$ cat config.mk
export PLATFORM = asap7
export DESIGN_NAME = ac97_frame_tx
export DESIGN_NICKNAME = d
export VERILOG_FILES = /design/src/rtl/ac97_frame_tx.sv
export SDC_FILE = /design/constraint.sdc
export NUM_CORES = 1
export LEC_CHECK = 0
export BUFFER_PORTS_ARGS = -buffer_cell BUFx2_ASAP7_75t_R
export CAP_MARGIN = 20
export CORE_ASPECT_RATIO = 0.5
export CORE_MARGIN = 1.2
export CORE_UTILIZATION = 53
export CORNER = TC
export CTS_CLUSTER_DIAMETER = 40
export DETAILED_ROUTE_END_ITERATION = 10
export GPL_ROUTABILITY_DRIVEN = 0
export PLACE_DENSITY = 0.87
export SLEW_MARGIN = 0
export SYNTH_ARGS = -nofsm -noshare
export SYNTH_HDL_FRONTEND = slang
export SYNTH_SLANG_ARGS = --single-unit
$ cat constraint.sdc
# times in ps, capacitances in fF
create_clock -name I_CLK -period 300 [get_ports I_CLK]
set_input_delay 45 -clock I_CLK [delete_from_list [all_inputs] [get_ports I_CLK]]
set_output_delay 45 -clock I_CLK [all_outputs]
set_load 1 [all_outputs]
$ cat src/rtl/ac97_frame_tx.sv
// AC97 output-frame serializer: SYNC/SDATA_OUT generation, sample strobe, one codec command per frame.
// Define AC97_TX_SIGNED_CONV_EN to invert the MSB of each latched PCM sample.
module ac97_frame_tx #(
    parameter int unsigned SYNC_STAGES = 2,
    parameter int unsigned PCM_WIDTH   = 20
) (
    input  logic                 I_CLK,
    input  logic                 I_RESET,
    input  logic                 I_BITCLK,
    input  logic [PCM_WIDTH-1:0] I_SO1,
    input  logic [PCM_WIDTH-1:0] I_SO2,
    output logic                 O_STROBE,
    output logic                 O_SYNC,
    output logic                 O_SDATA_OUT,
    input  logic                 I_CMD_VALID,
    input  logic                 I_CMD_RD,
    input  logic [6:0]           I_CMD_ADDR,
    input  logic [15:0]          I_CMD_DATA,
    output logic                 O_CMD_READY
);

    localparam int unsigned Last = SYNC_STAGES - 1;

    logic [SYNC_STAGES-1:0] bclk_sync_q;
    logic                   bclk_last_q;
    logic [7:0]             bit_cnt_q, bit_cnt_d;
    logic                   strobe_q, sync_q, sdata_q;
    logic                   sync_d, sdata_d;
    logic                   bit_evt, latch, cmd_accept;

    logic                   pend_vld_q, pend_rd_q;
    logic [6:0]             pend_addr_q;
    logic [15:0]            pend_data_q;

    logic                   frm_cmd_q, frm_rd_q;
    logic [6:0]             frm_addr_q;
    logic [15:0]            frm_data_q;
    logic [19:0]            frm_so1_q, frm_so2_q;

    logic [19:0]            so1_just, so2_just;
    logic [15:0]            tag;
    logic [255:0]           frame_vec;

    assign bit_evt     = bclk_sync_q[Last] & ~bclk_last_q;
    assign bit_cnt_d   = bit_cnt_q + 8'd1;
    assign latch       = bit_evt & (bit_cnt_q == 8'd254);
    assign cmd_accept  = I_CMD_VALID & ~pend_vld_q;
    assign O_CMD_READY = ~pend_vld_q;
    assign O_STROBE    = strobe_q;
    assign O_SYNC      = sync_q;
    assign O_SDATA_OUT = sdata_q;

    always_comb begin
        so1_just = 20'(I_SO1) << (20 - PCM_WIDTH);
        so2_just = 20'(I_SO2) << (20 - PCM_WIDTH);
`ifdef AC97_TX_SIGNED_CONV_EN
        so1_just[19] = ~so1_just[19];
        so2_just[19] = ~so2_just[19];
`endif
    end

    // Stream bit n lives at frame_vec[255-n]; slot 12 bit 0 (stream bit 255) is always zero.
    always_comb begin
        tag                = {1'b1, frm_cmd_q, frm_cmd_q & ~frm_rd_q, 2'b11, 11'h000};
        frame_vec          = '0;
        frame_vec[255:240] = tag;
        frame_vec[239:220] = {frm_rd_q, frm_addr_q, 12'h000};
        frame_vec[219:200] = {frm_data_q, 4'h0};
        frame_vec[199:180] = frm_so2_q;
        frame_vec[179:160] = frm_so1_q;
    end

    always_comb begin
        sync_d  = (bit_cnt_d == 8'd255) || (bit_cnt_d <= 8'd14);
        sdata_d = frame_vec[~bit_cnt_d];
    end

    always_ff @(posedge I_CLK) begin
        if (I_RESET) begin
            bclk_sync_q <= '0;
            bclk_last_q <= 1'b0;
            bit_cnt_q   <= 8'd254;
            strobe_q    <= 1'b0;
            sync_q      <= 1'b0;
            sdata_q     <= 1'b0;
            pend_vld_q  <= 1'b0;
            pend_rd_q   <= 1'b0;
            pend_addr_q <= '0;
            pend_data_q <= '0;
            frm_cmd_q   <= 1'b0;
            frm_rd_q    <= 1'b0;
            frm_addr_q  <= '0;
            frm_data_q  <= '0;
            frm_so1_q   <= '0;
            frm_so2_q   <= '0;
        end else begin
            bclk_sync_q <= {bclk_sync_q[Last-1:0], I_BITCLK};
            bclk_last_q <= bclk_sync_q[Last];
            strobe_q    <= latch;
            if (bit_evt) begin
                bit_cnt_q <= bit_cnt_d;
                sync_q    <= sync_d;
                sdata_q   <= sdata_d;
            end
            if (latch) begin
                frm_cmd_q   <= pend_vld_q;
                frm_rd_q    <= pend_rd_q;
                frm_addr_q  <= pend_addr_q;
                frm_data_q  <= pend_data_q;
                frm_so1_q   <= so1_just;
                frm_so2_q   <= so2_just;
                pend_vld_q  <= 1'b0;
                pend_rd_q   <= 1'b0;
                pend_addr_q <= '0;
                pend_data_q <= '0;
            end
            // Only possible when nothing is pending, so it never collides with the consume above.
            if (cmd_accept) begin
                pend_vld_q  <= 1'b1;
                pend_rd_q   <= I_CMD_RD;
                pend_addr_q <= I_CMD_ADDR;
                pend_data_q <= I_CMD_RD ? 16'h0000 : I_CMD_DATA;
            end
        end
    end

endmodule

$ cat asap7_excerpts/config.mk
# Excerpt of asap7/config.mk
# A value set with ?= is a default, which the design's own settings replace.
export DONT_USE_CELLS          = *x1p*_ASAP7* *xp*_ASAP7*
export DONT_USE_CELLS          += SDF* ICG*
export IO_PLACER_H             ?= M4
export IO_PLACER_V             ?= M5
export PLACE_DENSITY ?= 0.60
export MIN_ROUTING_LAYER       ?= M2
export MIN_CLK_ROUTING_LAYER   ?= M4
export MAX_ROUTING_LAYER       ?= M7
$ cat asap7_excerpts/tech.lef
# Excerpt of asap7/lef/asap7_tech_1x_201209.lef
LAYER M1
  TYPE ROUTING ;
  DIRECTION VERTICAL ;
  PITCH 0.036 ;
  WIDTH 0.018 ;
END M1
LAYER M2
  TYPE ROUTING ;
  DIRECTION HORIZONTAL ;
  WIDTH 0.018 ;
  PITCH 0.045 0.036 ;
END M2
LAYER M3
  TYPE ROUTING ;
  DIRECTION VERTICAL ;
  PITCH 0.036 ;
  WIDTH 0.018 ;
END M3
LAYER M4
  TYPE ROUTING ;
  DIRECTION HORIZONTAL ;
  PITCH 0.048 ;
  WIDTH 0.024 ;
END M4
LAYER M5
  TYPE ROUTING ;
  DIRECTION VERTICAL ;
  PITCH 0.048 ;
  WIDTH 0.024 ;
END M5
LAYER M6
  TYPE ROUTING ;
  DIRECTION HORIZONTAL ;
  PITCH 0.064 ;
  WIDTH 0.032 ;
END M6
LAYER M7
  TYPE ROUTING ;
  DIRECTION VERTICAL ;
  PITCH 0.064 ;
  WIDTH 0.032 ;
  TYPE ROUTING ;
  DIRECTION VERTICAL ;
END M7
# Excerpt of asap7/lef/asap7sc7p5t_28_R_1x_220121a.lef
SITE asap7sc7p5t
  CLASS CORE ;
  SIZE 0.054 BY 0.270 ;
END asap7sc7p5t
$ cat asap7_excerpts/setRC.tcl
# Excerpt of asap7/setRC.tcl
# kohm/um and fF/um, for estimates until the routed wires are extracted.
set_layer_rc -layer M2 -resistance 4.62311E-02 -capacitance 1.84542E-01
set_layer_rc -layer M3 -resistance 3.63251E-02 -capacitance 1.53955E-01
set_layer_rc -layer M4 -resistance 2.03083E-02 -capacitance 1.89434E-01
set_layer_rc -layer M5 -resistance 1.93005E-02 -capacitance 1.71593E-01
set_layer_rc -layer M6 -resistance 1.18619E-02 -capacitance 1.76146E-01
set_layer_rc -layer M7 -resistance 1.25311E-02 -capacitance 1.47030E-01
set_wire_rc -signal -resistance 3.23151E-02 -capacitance 1.73323E-01
set_wire_rc -clock -resistance 5.13971E-02 -capacitance 1.44549E-01
$ cat asap7_excerpts/cells.lib
/* Parts of the Liberty data used for synthesis and timing (excerpt, values as in the source).
   Cells: for some kinds of gate, the type with the most instances after synthesis (run 1). It also
   covers part of the worst setup path after layout (run 1). Delay tables are given for some arcs of
   that path. Where several tables fit an arc's edges, the slowest sets its delay; tables that set
   no delay on this path are left out. The other tables are samples, cut to their first index
   points. Units and nominal conditions, the same in each file, are given once. Everything else is
   left out. */
/* asap7/lib/NLDM/asap7sc7p5t_AO_RVT_TT_nldm_211120.lib.gz */
library (asap7sc7p5t_AO_RVT_TT_nldm_211120) {
  delay_model : table_lookup;
  capacitive_load_unit (1,ff);
  leakage_power_unit : "1pW";
  time_unit : "1ps";
  voltage_unit : "1V";
  input_threshold_pct_fall : 50;
  input_threshold_pct_rise : 50;
  nom_temperature : 25;
  nom_voltage : 0.7;
  output_threshold_pct_fall : 50;
  output_threshold_pct_rise : 50;
  slew_lower_threshold_pct_fall : 10;
  slew_lower_threshold_pct_rise : 10;
  slew_upper_threshold_pct_fall : 90;
  slew_upper_threshold_pct_rise : 90;
  operating_conditions (PVT_0P7V_25C) {
    process : 1;
    temperature : 25;
    voltage : 0.7;
  }
  lu_table_template (delay_template_7x7_x1) {
    variable_1 : input_net_transition;
    variable_2 : total_output_net_capacitance;
  }
  cell (AO221x1_ASAP7_75t_R) {
    area : 0.1458;
    pin (Y) {
      direction : output;
      function : "(A1 * A2) + (B1 * B2) + (C)";
      max_capacitance : 46.08;
      timing () {
        related_pin : "B1";
        timing_sense : positive_unate;
        timing_type : combinational;
        when : "(A1 * !A2 * B2 * !C)";
        cell_fall (delay_template_7x7_x1) {
          index_1 ("5, 10, 20, 40, 80, 160, 320");
          index_2 ("0.72, 1.44, 2.88, 5.76, 11.52, 23.04, 46.08");
          values ( \
            "26.8855, 30.4785, 36.3988, 46.6858, 65.8025, 103.277, 177.973", \
            "28.1389, 31.7204, 37.649, 47.9072, 67.0472, 104.522, 179.218", \
            "30.8034, 34.3809, 40.309, 50.6063, 69.7396, 107.217, 181.914", \
            "36.5942, 40.2273, 46.1038, 56.44, 75.547, 113.018, 187.709", \
            "44.5394, 48.2305, 54.4412, 64.9621, 84.3403, 121.848, 196.551", \
            "55.5984, 59.5933, 65.8996, 76.4503, 95.9521, 133.813, 208.627", \
            "70.2186, 74.693, 81.4212, 92.3524, 111.792, 149.34, 224.652" \
          );
        }
      }
    }
    pin (A1) {
      direction : input;
      capacitance : 0.47191;
      rise_capacitance : 0.464921;
      fall_capacitance : 0.47191;
    }
    pin (A2) {
      direction : input;
      capacitance : 0.437606;
      rise_capacitance : 0.435392;
      fall_capacitance : 0.437606;
    }
    pin (B1) {
      direction : input;
      capacitance : 0.517836;
      rise_capacitance : 0.517645;
      fall_capacitance : 0.517836;
    }
    pin (B2) {
      direction : input;
      capacitance : 0.484954;
      rise_capacitance : 0.484954;
      fall_capacitance : 0.479405;
    }
    pin (C) {
      direction : input;
      capacitance : 0.481658;
      rise_capacitance : 0.475252;
      fall_capacitance : 0.481658;
    }
  }
}
/* asap7/lib/NLDM/asap7sc7p5t_INVBUF_RVT_TT_nldm_220122.lib.gz */
library (asap7sc7p5t_INVBUF_RVT_TT_nldm_211120) {
  lu_table_template (delay_template_7x7_x1) {
    variable_1 : input_net_transition;
    variable_2 : total_output_net_capacitance;
  }
  cell (BUFx3_ASAP7_75t_R) {
    area : 0.08748;
    pin (Y) {
      direction : output;
      function : "A";
      max_capacitance : 92.16;
      timing () {
        related_pin : "A";
        timing_sense : positive_unate;
        timing_type : combinational;
        cell_fall (delay_template_7x7_x1) {
          index_1 ("5, 10, 20, 40, 80, 160, 320");
          index_2 ("1.44, 2.88, 5.76, 11.52, 23.04, 46.08, 92.16");
          values ( \
            "16.6395, 18.8667, 22.6254, 29.2754, 41.9648, 67.0208, 116.975", \
            "18.3329, 20.5664, 24.3236, 30.9962, 43.6936, 68.7655, 118.733", \
            "22.0225, 24.2364, 27.9728, 34.4761, 47.1618, 72.2073, 122.171", \
            "28.2286, 30.5576, 34.4179, 41.1153, 53.6814, 78.6843, 128.637", \
            "36.802, 39.3076, 43.3931, 50.3196, 63.009, 88.0221, 137.98", \
            "48.5232, 51.374, 55.7983, 62.9923, 75.8811, 100.929, 150.946", \
            "64.3952, 67.6884, 72.6856, 80.5673, 93.6845, 118.575, 168.232" \
          );
        }
      }
    }
    pin (A) {
      direction : input;
      capacitance : 0.62959;
      rise_capacitance : 0.62959;
      fall_capacitance : 0.629566;
    }
  }
  cell (INVx1_ASAP7_75t_R) {
    area : 0.04374;
    leakage_power () {
      value : 51.1588;
    }
    pin (Y) {
      direction : output;
      function : "!A";
      max_capacitance : 46.08;
    }
    pin (A) {
      direction : input;
      capacitance : 0.619928;
      rise_capacitance : 0.619928;
      fall_capacitance : 0.619647;
    }
  }
}
/* asap7/lib/NLDM/asap7sc7p5t_OA_RVT_TT_nldm_211120.lib.gz */
library (asap7sc7p5t_OA_RVT_TT_nldm_211120) {
  lu_table_template (delay_template_7x7_x1) {
    variable_1 : input_net_transition;
    variable_2 : total_output_net_capacitance;
  }
  power_lut_template (power_template_7x7_x1) {
    variable_1 : input_transition_time;
    variable_2 : total_output_net_capacitance;
  }
  cell (OA211x2_ASAP7_75t_R) {
    area : 0.11664;
    leakage_power () {
      value : 158.446;
    }
    pin (Y) {
      direction : output;
      function : "(A1 * B * C) + (A2 * B * C)";
      max_capacitance : 92.16;
      timing () {
        related_pin : "C";
        timing_sense : positive_unate;
        timing_type : combinational;
        when : "(A1 * A2 * B)";
        cell_fall (delay_template_7x7_x1) {
          index_1 ("5, 10, 20, 40, 80, 160, 320");
          index_2 ("1.44, 2.88, 5.76, 11.52, 23.04, 46.08, 92.16");
          values ( \
            "37.0058, 41.0607, 47.5157, 58.1901, 77.7215, 115.512, 190.652", \
            "38.6479, 42.7264, 49.1665, 59.8445, 79.4002, 117.215, 192.336", \
            "42.104, 46.1781, 52.5883, 63.3702, 82.926, 120.724, 195.861", \
            "49.774, 53.8421, 60.2916, 71.0875, 90.6308, 128.458, 203.58", \
            "64.0913, 68.2256, 74.6866, 85.4773, 104.973, 142.811, 217.838", \
            "86.499, 91.0953, 98.195, 109.334, 129.061, 166.855, 241.953", \
            "118.42, 123.889, 131.769, 143.737, 163.894, 201.632, 276.585" \
          );
        }
      }
      internal_power () {
        related_pin : "C";
        when : "(!A1 * A2 * B)";
        rise_power (power_template_7x7_x1) {
          index_1 ("5, 10, 20");
          index_2 ("1.44, 2.88");
          values ( \
            "0.182451, 0.188444", \
            "0.18054, 0.186668", \
            "0.179179, 0.184837" \
          );
        }
      }
    }
    pin (A1) {
      direction : input;
      capacitance : 0.488092;
      rise_capacitance : 0.483123;
      fall_capacitance : 0.488092;
    }
    pin (A2) {
      direction : input;
      capacitance : 0.516908;
      rise_capacitance : 0.516651;
      fall_capacitance : 0.516908;
    }
    pin (B) {
      direction : input;
      capacitance : 0.393812;
      rise_capacitance : 0.393812;
      fall_capacitance : 0.387549;
    }
    pin (C) {
      direction : input;
      capacitance : 0.404454;
      rise_capacitance : 0.404454;
      fall_capacitance : 0.395856;
    }
  }
}
/* asap7/lib/NLDM/asap7sc7p5t_SEQ_RVT_TT_nldm_220123.lib */
library (asap7sc7p5t_SEQ_RVT_TT_nldm_220123) {
  power_lut_template (passive_power_template_7x1) {
    variable_1 : input_transition_time;
  }
  cell (DFFHQNx1_ASAP7_75t_R) {
    area : 0.2916;
    leakage_power () {
      value : 229.737;
    }
    pin (QN) {
      direction : output;
      function : "IQN";
      max_capacitance : 46.08;
    }
    pin (CLK) {
      direction : input;
      capacitance : 0.474736;
      rise_capacitance : 0.474467;
      fall_capacitance : 0.474736;
      internal_power () {
        when : "(!D * !QN)";
        fall_power (passive_power_template_7x1) {
          index_1 ("5, 10, 20");
          values ( \
            "0.573837, 0.570405, 0.564506" \
          );
        }
      }
    }
    pin (D) {
      direction : input;
      capacitance : 0.558822;
      rise_capacitance : 0.558822;
      fall_capacitance : 0.555706;
    }
    ff (IQN,IQNN) {
      clocked_on : "CLK";
      next_state : "!D";
    }
  }
}
/* asap7/lib/NLDM/asap7sc7p5t_SIMPLE_RVT_TT_nldm_211120.lib.gz */
library (asap7sc7p5t_SIMPLE_RVT_TT_nldm_211120) {
  cell (NAND2x1_ASAP7_75t_R) {
    area : 0.08748;
    leakage_power () {
      value : 91.2355;
    }
    pin (Y) {
      direction : output;
      function : "(!A) + (!B)";
      max_capacitance : 46.08;
    }
    pin (A) {
      direction : input;
      capacitance : 0.990183;
      rise_capacitance : 0.990183;
      fall_capacitance : 0.953971;
    }
    pin (B) {
      direction : input;
      capacitance : 0.990331;
      rise_capacitance : 0.988843;
      fall_capacitance : 0.990331;
    }
  }
}
Word-level counts from Yosys, hierarchy flattened --
Cells that the tools add are included.
Storage, ports and cells: output and inout bits 4, bits of input ports 68, flip-flop bits (word level) 104, word-level logic and storage cells 41
Cells by class: $add $sub $neg 1, equal/unequal tests 2, mux-type cells 10, $lt $le $gt $ge 2, bitwise logic cells 8, reduce and logical (&&, ||, !) cells 2
Operators with widths (number):
- two-way mux 16 bit | 3
- equality test 8 bit (second input constant) | 2
- two-way mux 7 bit | 2
- less-than comparator 8 x 9 -> 1 bit (second input constant) | 1
- adder 8 x 1 -> 8 bit (second input constant) | 1
- binary-select mux 1 bit (select 8 bit) | 1
- <= comparator 8 x 4 -> 1 bit (second input constant) | 1
- inverter 8 bit | 1
- bitwise AND 1 bit | 4
- two-way mux 1 bit | 4
- inverter 1 bit | 3
- nonzero test 2 bit | 1
- logical OR 1 bit | 1

Depth between registers and ports, before layout --
Gate-level depths: netlist (run 1).
depth in word-level cells 5, mapped depth 10, mapped depth without buffers 7

Least setup slack after synthesis (run 1) --
No wires, ideal clock.
path type register to register, from register bit_cnt_q[1], to register sdata_q (netlist: O_SDATA_OUT), buffers on the path 1, cell stages (with the launch flop) 8, slack -25.6 ps, data arrival time 305.0 ps, required time 279.4 ps, cell sequence DFFHQNx1 -> BUFx6f -> OR4x2 -> OR3x2 -> XOR2x2 -> AND4x1 -> AND3x1 -> AO221x1
On the way: word-level cells in the longest chain between the ends 4
Ends and longest elaborated chain:
- start: declaration | RTL line 26 | logic [7:0] bit_cnt_q, bit_cnt_d;
- start signal: assignment | RTL line 101 | bit_cnt_q <= bit_cnt_d;
- adder 8 x 1 -> 8 bit | RTL line 45 | assign bit_cnt_d = bit_cnt_q + 8'd1;
- inverter 8 bit | RTL line 75 | sdata_d = frame_vec[~bit_cnt_d];
- binary-select mux 1 bit (select 8 bit) | RTL line 75
- two-way mux 1 bit (not written as such) | RTL line 75
- end signal: assignment | RTL line 103 | sdata_q <= sdata_d;
- end: declaration | RTL line 27 | logic strobe_q, sync_q, sdata_q;
No other way between the ends. The select of a mux whose other input is x is not followed. A chain may end at the register's enable or synchronous reset.

Final worst setup path (run 1) --
Same ends and word-level chain as after synthesis.

Use of the excerpt's cells after synthesis (run 1) --
Instances and area:
- NAND2x1 | number 108, total area 9.448 sq um
- DFFHQNx1 | number 104, total area 30.326 sq um
- OA211x2 | number 86, total area 10.031 sq um
- INVx1 | number 41, total area 1.793 sq um
- BUFx3 | number 6, total area 0.525 sq um
- AO221x1 | number 1, total area 0.146 sq um
- types not in the excerpt (27) | number 192, total area 19.435 sq um
- total | number 538, total area 71.704 sq um

Cell delays on the worst setup path of the routed design (run 1) --
Loads are pin plus wire capacitance. Wire resistance can move a delay away from a plain table lookup.
Start of the path: path type register to register, launch clock arrival 66.8 ps
Arc by arc:
- DFFHQNx1 | timing arc CLK to QN, transitions rise to fall, wire delay to the input 0.0 ps, input slew 33.7 ps, load capacitance 4.30 fF, cell delay 73.8 ps
- BUFx3 | timing arc A to Y, transitions fall to fall, wire delay to the input 0.2 ps, input slew 45.8 ps, load capacitance 2.37 fF, cell delay 30.9 ps
- OR3x1 | timing arc A to Y, transitions fall to fall, wire delay to the input 0.3 ps, input slew 11.6 ps, load capacitance 4.24 fF, cell delay 41.3 ps
- AND2x4 | timing arc A to Y, transitions fall to fall, wire delay to the input 0.4 ps, input slew 37.5 ps, load capacitance 4.62 fF, cell delay 32.2 ps
- OA211x2 | timing arc C to Y, transitions fall to fall, wire delay to the input 0.9 ps, input slew 14.2 ps, load capacitance 0.65 fF, cell delay 37.9 ps
- OA21x2 | timing arc A2 to Y, transitions fall to fall, wire delay to the input 0.0 ps, input slew 12.7 ps, load capacitance 0.74 fF, cell delay 24.3 ps
- AO21x1 | timing arc B to Y, transitions fall to fall, wire delay to the input 0.1 ps, input slew 8.8 ps, load capacitance 0.69 fF, cell delay 21.6 ps
- AO32x1 | timing arc B1 to Y, transitions fall to fall, wire delay to the input 0.1 ps, input slew 9.6 ps, load capacitance 1.17 fF, cell delay 31.5 ps
- AO221x1 | timing arc B1 to Y, transitions fall to fall, wire delay to the input 0.2 ps, input slew 14.8 ps, load capacitance 0.64 fF, cell delay 29.0 ps
End of the path: data arrival time 391.5 ps, required time 366.1 ps, slack -25.4 ps

==> impl_metrics.yaml, run 1 <==
run_status:
  outcome: "finished with violations"
  violations: "negative setup slack"
cts:
  cts_root_buf: "BUFx4"
  cts_tree: "done"
  cts_buffer_depth: 2
  path_clk_slew_ps: 35
  clock_sinks: 104
  cts_max_level: 3
  cts_made_buffers: 9
  clk_latency_ps: 69
critical_path:
  cp-start-kind: "flip-flop"
  slowest_stage: "DFFHQNx1"
  worst-path-max-fanout: 5
  crit_type: "flip-flop to flip-flop"
  cp_num_cells: 8
  critPathMaxStageDelay_ps: 74
  critPathBufInv: 1
  ff2ff_setup_slack_ps: -25
  regToRegStartpoint: "bit_cnt_q[1]"
  crit_required_ps: 366
  reg2reg_to: "O_SDATA_OUT"
  critPathArrivalTime_ps: 392
  cpLargestDelayFamily: "compound AO/OA/AOI/OAI gates"
  end_kind: "flip-flop"
  cp_cell_sequence: "BUFx3, OR3x1, AND2x4, OA211x2, OA21x2, AO21x1, AO32x1, AO221x1"
  reg2reg_depth: 8
drt:
  drt-initial-drc-count: 188
  first_pass_iters: 4
  avgRoutedWirePerCell_um: 2.30
  drt.antenna.violating_nets: 0
  drcViolationCount: 0
  wl_um: 1680
  dr_wl_m3_um: 763
  vias_per_cell: 7.62
  routed-via-count: 5565
  wl_m2_um: 609
  maxUsedRoutingLayer: "M5"
  dr_wl_m4_um: 238
sta:
  hold_violations: 0
  max-slew-margin-rel_pct: 62.0
  period_share_pct: 108
  layout_min_cycle_time_ps: 325
  final_max_slew_viol_count: 0
  final.setup.worst_slack_ps: -25.4
  clock_skew_ps: 4.98
  setup_viol: 82
  rsz0062_at_grt: "yes"
  worstMarginPinSlew_ps: 122
  fmax_mhz: 3070
floorplanning:
  rows: 29
  core_sq_um: 128
  start_util_pct: 56.0
  dieArea_sq_um: 200
  die_h_um: 10.6
  io_pins: 72
  dieWidth_um: 18.8
synthesis:
  synthesis.nets: 606
  netlist_area_sq_um: 71.7
  ys_seq_area_share_pct: 42.3
  synth_top_area_share_pct: 42.3
  synth_top_flop_cell: "DFFHQNx1"
  yosys-top-cells-area: "DFFHQNx1 (42%), OA211x2 (14%), NAND2x1 (13%)"
  synth_seq_cells: 104
  synth_largest_area_cell: "DFFHQNx1"
  yosysWarnings: 1
  syn_inst: 538
  ys_types: 33
  synth.avg_cell_area_sq_um: 0.133
  synthArstFlopShare_pct: 0
power_and_ir_drop:
  power_density_nw_per_um2: 9770
  p_total_mw: 0.882
  worst_ir_drop_vdd_mv: 5.24
  cellLeakagePower_nw: 96.3
hold_path:
  whs_path_depth: 2
  hold_path_class: "input pin to flip-flop"
  worstHoldEndpoint: "frm_so2_q[5]"
  worstHoldStart: "I_SO2[5]"
placed_design:
  hpwl_um: 1030
  io_buffers: 71
global_routing:
  grt_start_max_net_pins: 33
  grt_overflow: 0
  grt_pass1_vias: 4792
  track_usage_pct: 8.74
  grt_pass1_wl_um: 2300
finish:
  layout-area-overhead-vs-synth_pct: 25.9
  post_route_cells_drive_above_1_share_pct: 53.3
  final_util_pct: 70.5
  diodes: 0
  fillCellCount: 536
  fin_nets: 735
flow_run:
  maxCapViolations: 0
-- synthesized netlist by cell type, types with 2 or more instances --
cell and instances:
INVx1 41, XOR2x2 2, NAND2x2 2, OR2x2 5, OAI21x1 9, OA22x2 8, NAND2x1 108, BUFx2 33
AND3x1 3, OR4x1 2, OA211x2 86, AO32x1 4, XNOR2x2 5, BUFx3 6, OA21x2 24, AOI211x1 3
AO21x1 10, DFFHQNx1 104, AOI21x1 11, BUFx6f 3, AND2x2 6, AND4x1 4, OR3x1 24, NOR2x1 26
-- logic make-up after synthesis --
kind of cell / Yosys count / share of synthesized area (%)
buffers and inverters: 84 / 7.36
xor gates and xnor gates: 8 / 1.81
and+or+nand+nor: 184 / 22.9
AOI/OAI and AO/OA: 158 / 25.6
DFF: 104 / 42.3
-- power breakdown --
part / internal [mW] / switching (mW)
Sequential: 0.437 / 0.0184
Clock: 0.102 / 0.156
Combinational: 0.0926 / 0.0759
-- routing by layer --
| metal | up-vias | global-route usage (%) |
|---|---|---|
| M1 | 2108 | - |
| M2 | 2956 | 21.6 |
| M3 | 440 | 15.5 |
| M4 | 61 | 3.00 |
| M5 | 0 | 2.41 |
| M6 | 0 | 0 |
| M7 | - | 0 |
-- per-stage QoR --
stage	setup TNS [ps]	area [sq um]	instances	worst slack, ps	hold slack [ps]
2_1_floorplan	-21.2	72.1	538	-21.2	48.9
3_3_place_gp	-1311	80.1	676	-21.3	49.0
3_5_place_dp	-1798	80.1	676	-28.3	49.2
4_1_cts	-14.9	84.5	708	-14.9	0.821
5_1_grt	-1231	90.3	730	-32.3	-0.130
6_report	-692	90.3	730	-25.4	2.84
-- flip-flops by register name, indices dropped and copies added (netlist names), 2 cells and up --
signal and count:
bclk_sync_q 2, bit_cnt_q 8, frm_addr_q 7, frm_data_q 16, frm_so1_q 20, frm_so2_q 20
pend_addr_q 7, pend_data_q 16
-- final cells by class --
class                           instances  area, sq um  share of cell area, %
Clock buffer                           10         1.36                   1.50
Multi-Input combinational cell        354         39.0                   43.2
Tap cell                               58         1.69                   1.87
Clock inverter                          6        0.685                  0.759
Sequential cell                       104         30.3                   33.6
Inverter                               41         1.82                   2.02
Timing Repair Buffer                  157         15.4                   17.0
-- worst reg2reg max path, stage delays in order (launching register included) --
cell	delay, ps
DFFHQNx1	74
BUFx3	31
OR3x1	42
AND2x4	33
OA211x2	39
OA21x2	24
AO21x1	22
AO32x1	32
AO221x1	29
-- layout by cell type (no fill, tap or decap), types with 3 or more instances in the layout --
cell	instances
DFFHQNx1	103
BUFx6f	14
AND4x1	4
BUFx2	82
BUFx12f	11
OA22x2	8
OR3x1	23
BUFx4	12
AO21x1	10
OA21x2	24
OAI21x1	9
BUFx3	45
INVx1	39
XNOR2x2	5
AOI211x1	3
AND2x2	5
OR2x6	4
AOI21x1	11
OR2x2	4
AO32x1	4
NAND2x1	73
AND3x1	3
NAND2x2	38
NOR2x1	25
OA211x2	86
-- worst max path at each step --
stage	to	slack, ps	startpoint
3_5_place_dp	frm_so2_q[9]	-28	bit_cnt_q[1]
3_3_place_gp	frm_so2_q[12]	-21	bit_cnt_q[1]
2_1_floorplan	O_SDATA_OUT	-21	bit_cnt_q[1]
5_1_grt	O_SDATA_OUT	-32	bit_cnt_q[1]
4_1_cts	O_SDATA_OUT	-15	bit_cnt_q[1]
6_report	O_SDATA_OUT	-25	bit_cnt_q[1]
-- timing repair --
item                                    4_1_cts  5_1_grt
endpoints found under the setup margin       79       70
pin swaps                                    11       50
gates resized for setup                      18       65
hold endpoints to repair                      8        2
hold buffers                                  8        2
setup buffers                                 6        7
cloned                                        2       13
No activity file was read; power rests on OpenSTA's default activity.
==> run 2: changes to the inputs <==
Settings changed: CTS_CLUSTER_DIAMETER 40 to 15, SETUP_SLACK_MARGIN from default to 5.0.
==> run 2 against run 1 <==
The run still ends with negative setup slack unresolved. Cell count fell by 3.3%. Maximum frequency rose by 5.8%. Global-route usage decreased by 0.10 points. Clock power shrank 17%. Largest power group unchanged.
==> impl_metrics.yaml, run 2 (synthesized netlist as in run 1, its figures left out) <==
sta:
  clock_skew_ps: 4.34
  max-slew-margin-rel_pct: 52.2
  final_max_slew_viol_count: 0
  rsz0062_at_grt: "yes"
  hold_violations: 0
  holdWs_ps: 2.23
  final.setup.worst_slack_ps: -7.50
  worstMarginPinSlew_ps: 153
  final.setup.tns_ps: -95.1
  layout_min_cycle_time_ps: 308
  fmax_mhz: 3250
  setup_viol: 38
  period_share_pct: 103
hold_path:
  worstHoldEndpoint: "pend_rd_q"
  whs_path_depth: 3
  worstHoldStart: "I_CMD_RD"
  hold_path_class: "input pin to flip-flop"
floorplanning:
  start_util_pct: 56.0
  rows: 29
  dieWidth_um: 18.8
  io_pins: 72
  dieArea_sq_um: 200
  core_sq_um: 128
  die_h_um: 10.6
global_routing:
  grt_pass1_vias: 4632
  grt_overflow: 0
  track_usage_pct: 8.64
  grtUsagem3_pct: 14.8
  use_m2_pct: 21.8
  grt_pass1_wl_um: 2260
  use_m4_pct: 2.73
  grt_start_max_net_pins: 73
  busiest_layer: "M2"
critical_path:
  reg2reg_to: "frm_so1_q[18]"
  cpLargestDelayFamily: "simple AND/OR/NAND/NOR gates"
  critPathMaxStageDelay_ps: 82
  worst-path-max-fanout: 8
  crit_type: "flip-flop to flip-flop"
  cp-startpoint: "bit_cnt_q[1]"
  reg2reg_depth: 7
  crit_required_ps: 354
  ff2ff_setup_slack_ps: -8
  critPathBufInv: 2
  cp-start-kind: "flip-flop"
  regToRegStartpoint: "bit_cnt_q[1]"
  slowest_stage: "DFFHQNx2"
  cp_cell_sequence: "OR4x1, OR3x1, OR2x6, BUFx6f, BUFx16f, NAND2x2, OA211x2"
  end_kind: "flip-flop"
  cp_num_cells: 7
  critPathArrivalTime_ps: 362
placed_design:
  hpwl_um: 1020
  io_buffers: 71
finish:
  fin_nets: 711
  post_route_cells_drive_above_1_share_pct: 49.5
  layout-area-overhead-vs-synth_pct: 20.2
  diodes: 0
  final_util_pct: 67.3
  mostFrequentLayoutCells: "DFFHQNx1 (101), NAND2x1 (88), OA211x2 (86)"
  top_regs: "frm_so1_q x20, frm_so2_q x20"
  layout_commonest_cell: "DFFHQNx1"
drt:
  drt-initial-drc-count: 160
  avgRoutedWirePerCell_um: 2.08
  first_pass_iters: 4
  routed-via-count: 5189
  vias_per_cell: 7.35
  wl_um: 1470
  drt.antenna.violating_nets: 0
  drcViolationCount: 0
cts:
  cts_max_level: 3
  clock_sinks: 104
  path_clk_slew_ps: 30
  clk_latency_ps: 67
  cts_tree: "done"
  cts_root_buf: "BUFx4"
  cts_made_buffers: 9
  cts_buffer_depth: 2
run_status:
  outcome: "finished with violations"
  violations: "negative setup slack"
power_and_ir_drop:
  cellLeakagePower_nw: 88.0
  worst_ir_drop_vdd_mv: 3.96
  p_total_mw: 0.821
  power_density_nw_per_um2: 9520
flow_run:
  maxCapViolations: 0
[run 2: cell count changes in the layout (fill, tap and decap cells not counted), moves of 3 or more]
cell / change
NAND2x2: -15
BUFx12f: -8
OR2x6: -3
BUFx4f: +3
BUFx3: -11
NAND2x1: +15
BUFx6f: -5
[run 2: through the flow]
stage               std cells  area (sq um)  setup slack, ps
detailed placement        662          79.7            -17.7
global placement          662          79.7            -12.0
floorplan                 538          72.7            -21.2
CTS                       695          84.3            -5.61
finish                    706          86.2            -7.50
global route              706          86.2            -14.1
[run 2: worst max path at each step]
| stage | to | slack, ps |
|---|---|---|
| 6_report | frm_so1_q[18] | -8 |
| 5_1_grt | frm_so1_q[18] | -14 |
| 4_1_cts | O_SDATA_OUT | -6 |
| 3_5_place_dp | O_SDATA_OUT | -18 |
| 3_3_place_gp | frm_so2_q[0] | -12 |
| 2_1_floorplan | O_SDATA_OUT | -21 |
[run 2: where the power goes]
group	switching, mW	total (mW)	internal, mW	leakage (nW)
logic	0.0680	0.151	0.0832	63.0
clock network	0.136	0.215	0.0790	1.83
registers	0.0175	0.454	0.437	23.2
total	0.221	0.821	0.599	88.0
[run 2: area by class of cell]
cell class              instances  area (sq um)
repair buffers                135          12.8
clock buffers                  13          1.30
inverters                      41          1.85
flip-flops and latches        104          30.4
well taps                      58          1.69
fillers                       625          41.9
multi-input cells             352          37.7
clock inverters                 3         0.496
[run 2: layer usage]
metal	vias to the layer above	wire (um)
M5	0	60
M7	-	0
M6	0	0
M3	359	623
M2	2728	630
M4	46	150
M1	2056	-
[run 2: repair_timing]
action | CTS | global route
hold endpoints to repair | 7 | 1
endpoints found under the setup margin | 76 | 77
pin swaps | 9 | 10
setup buffers | 5 | 6
hold buffers | 7 | 1
cloned | 5 | 5
resized for setup | 17 | 17
[run 2: tightest hold or removal path, cell delays in order]
cell and delay [ps]:
BUFx2 17, NAND2x1 13, AOI21x1 10
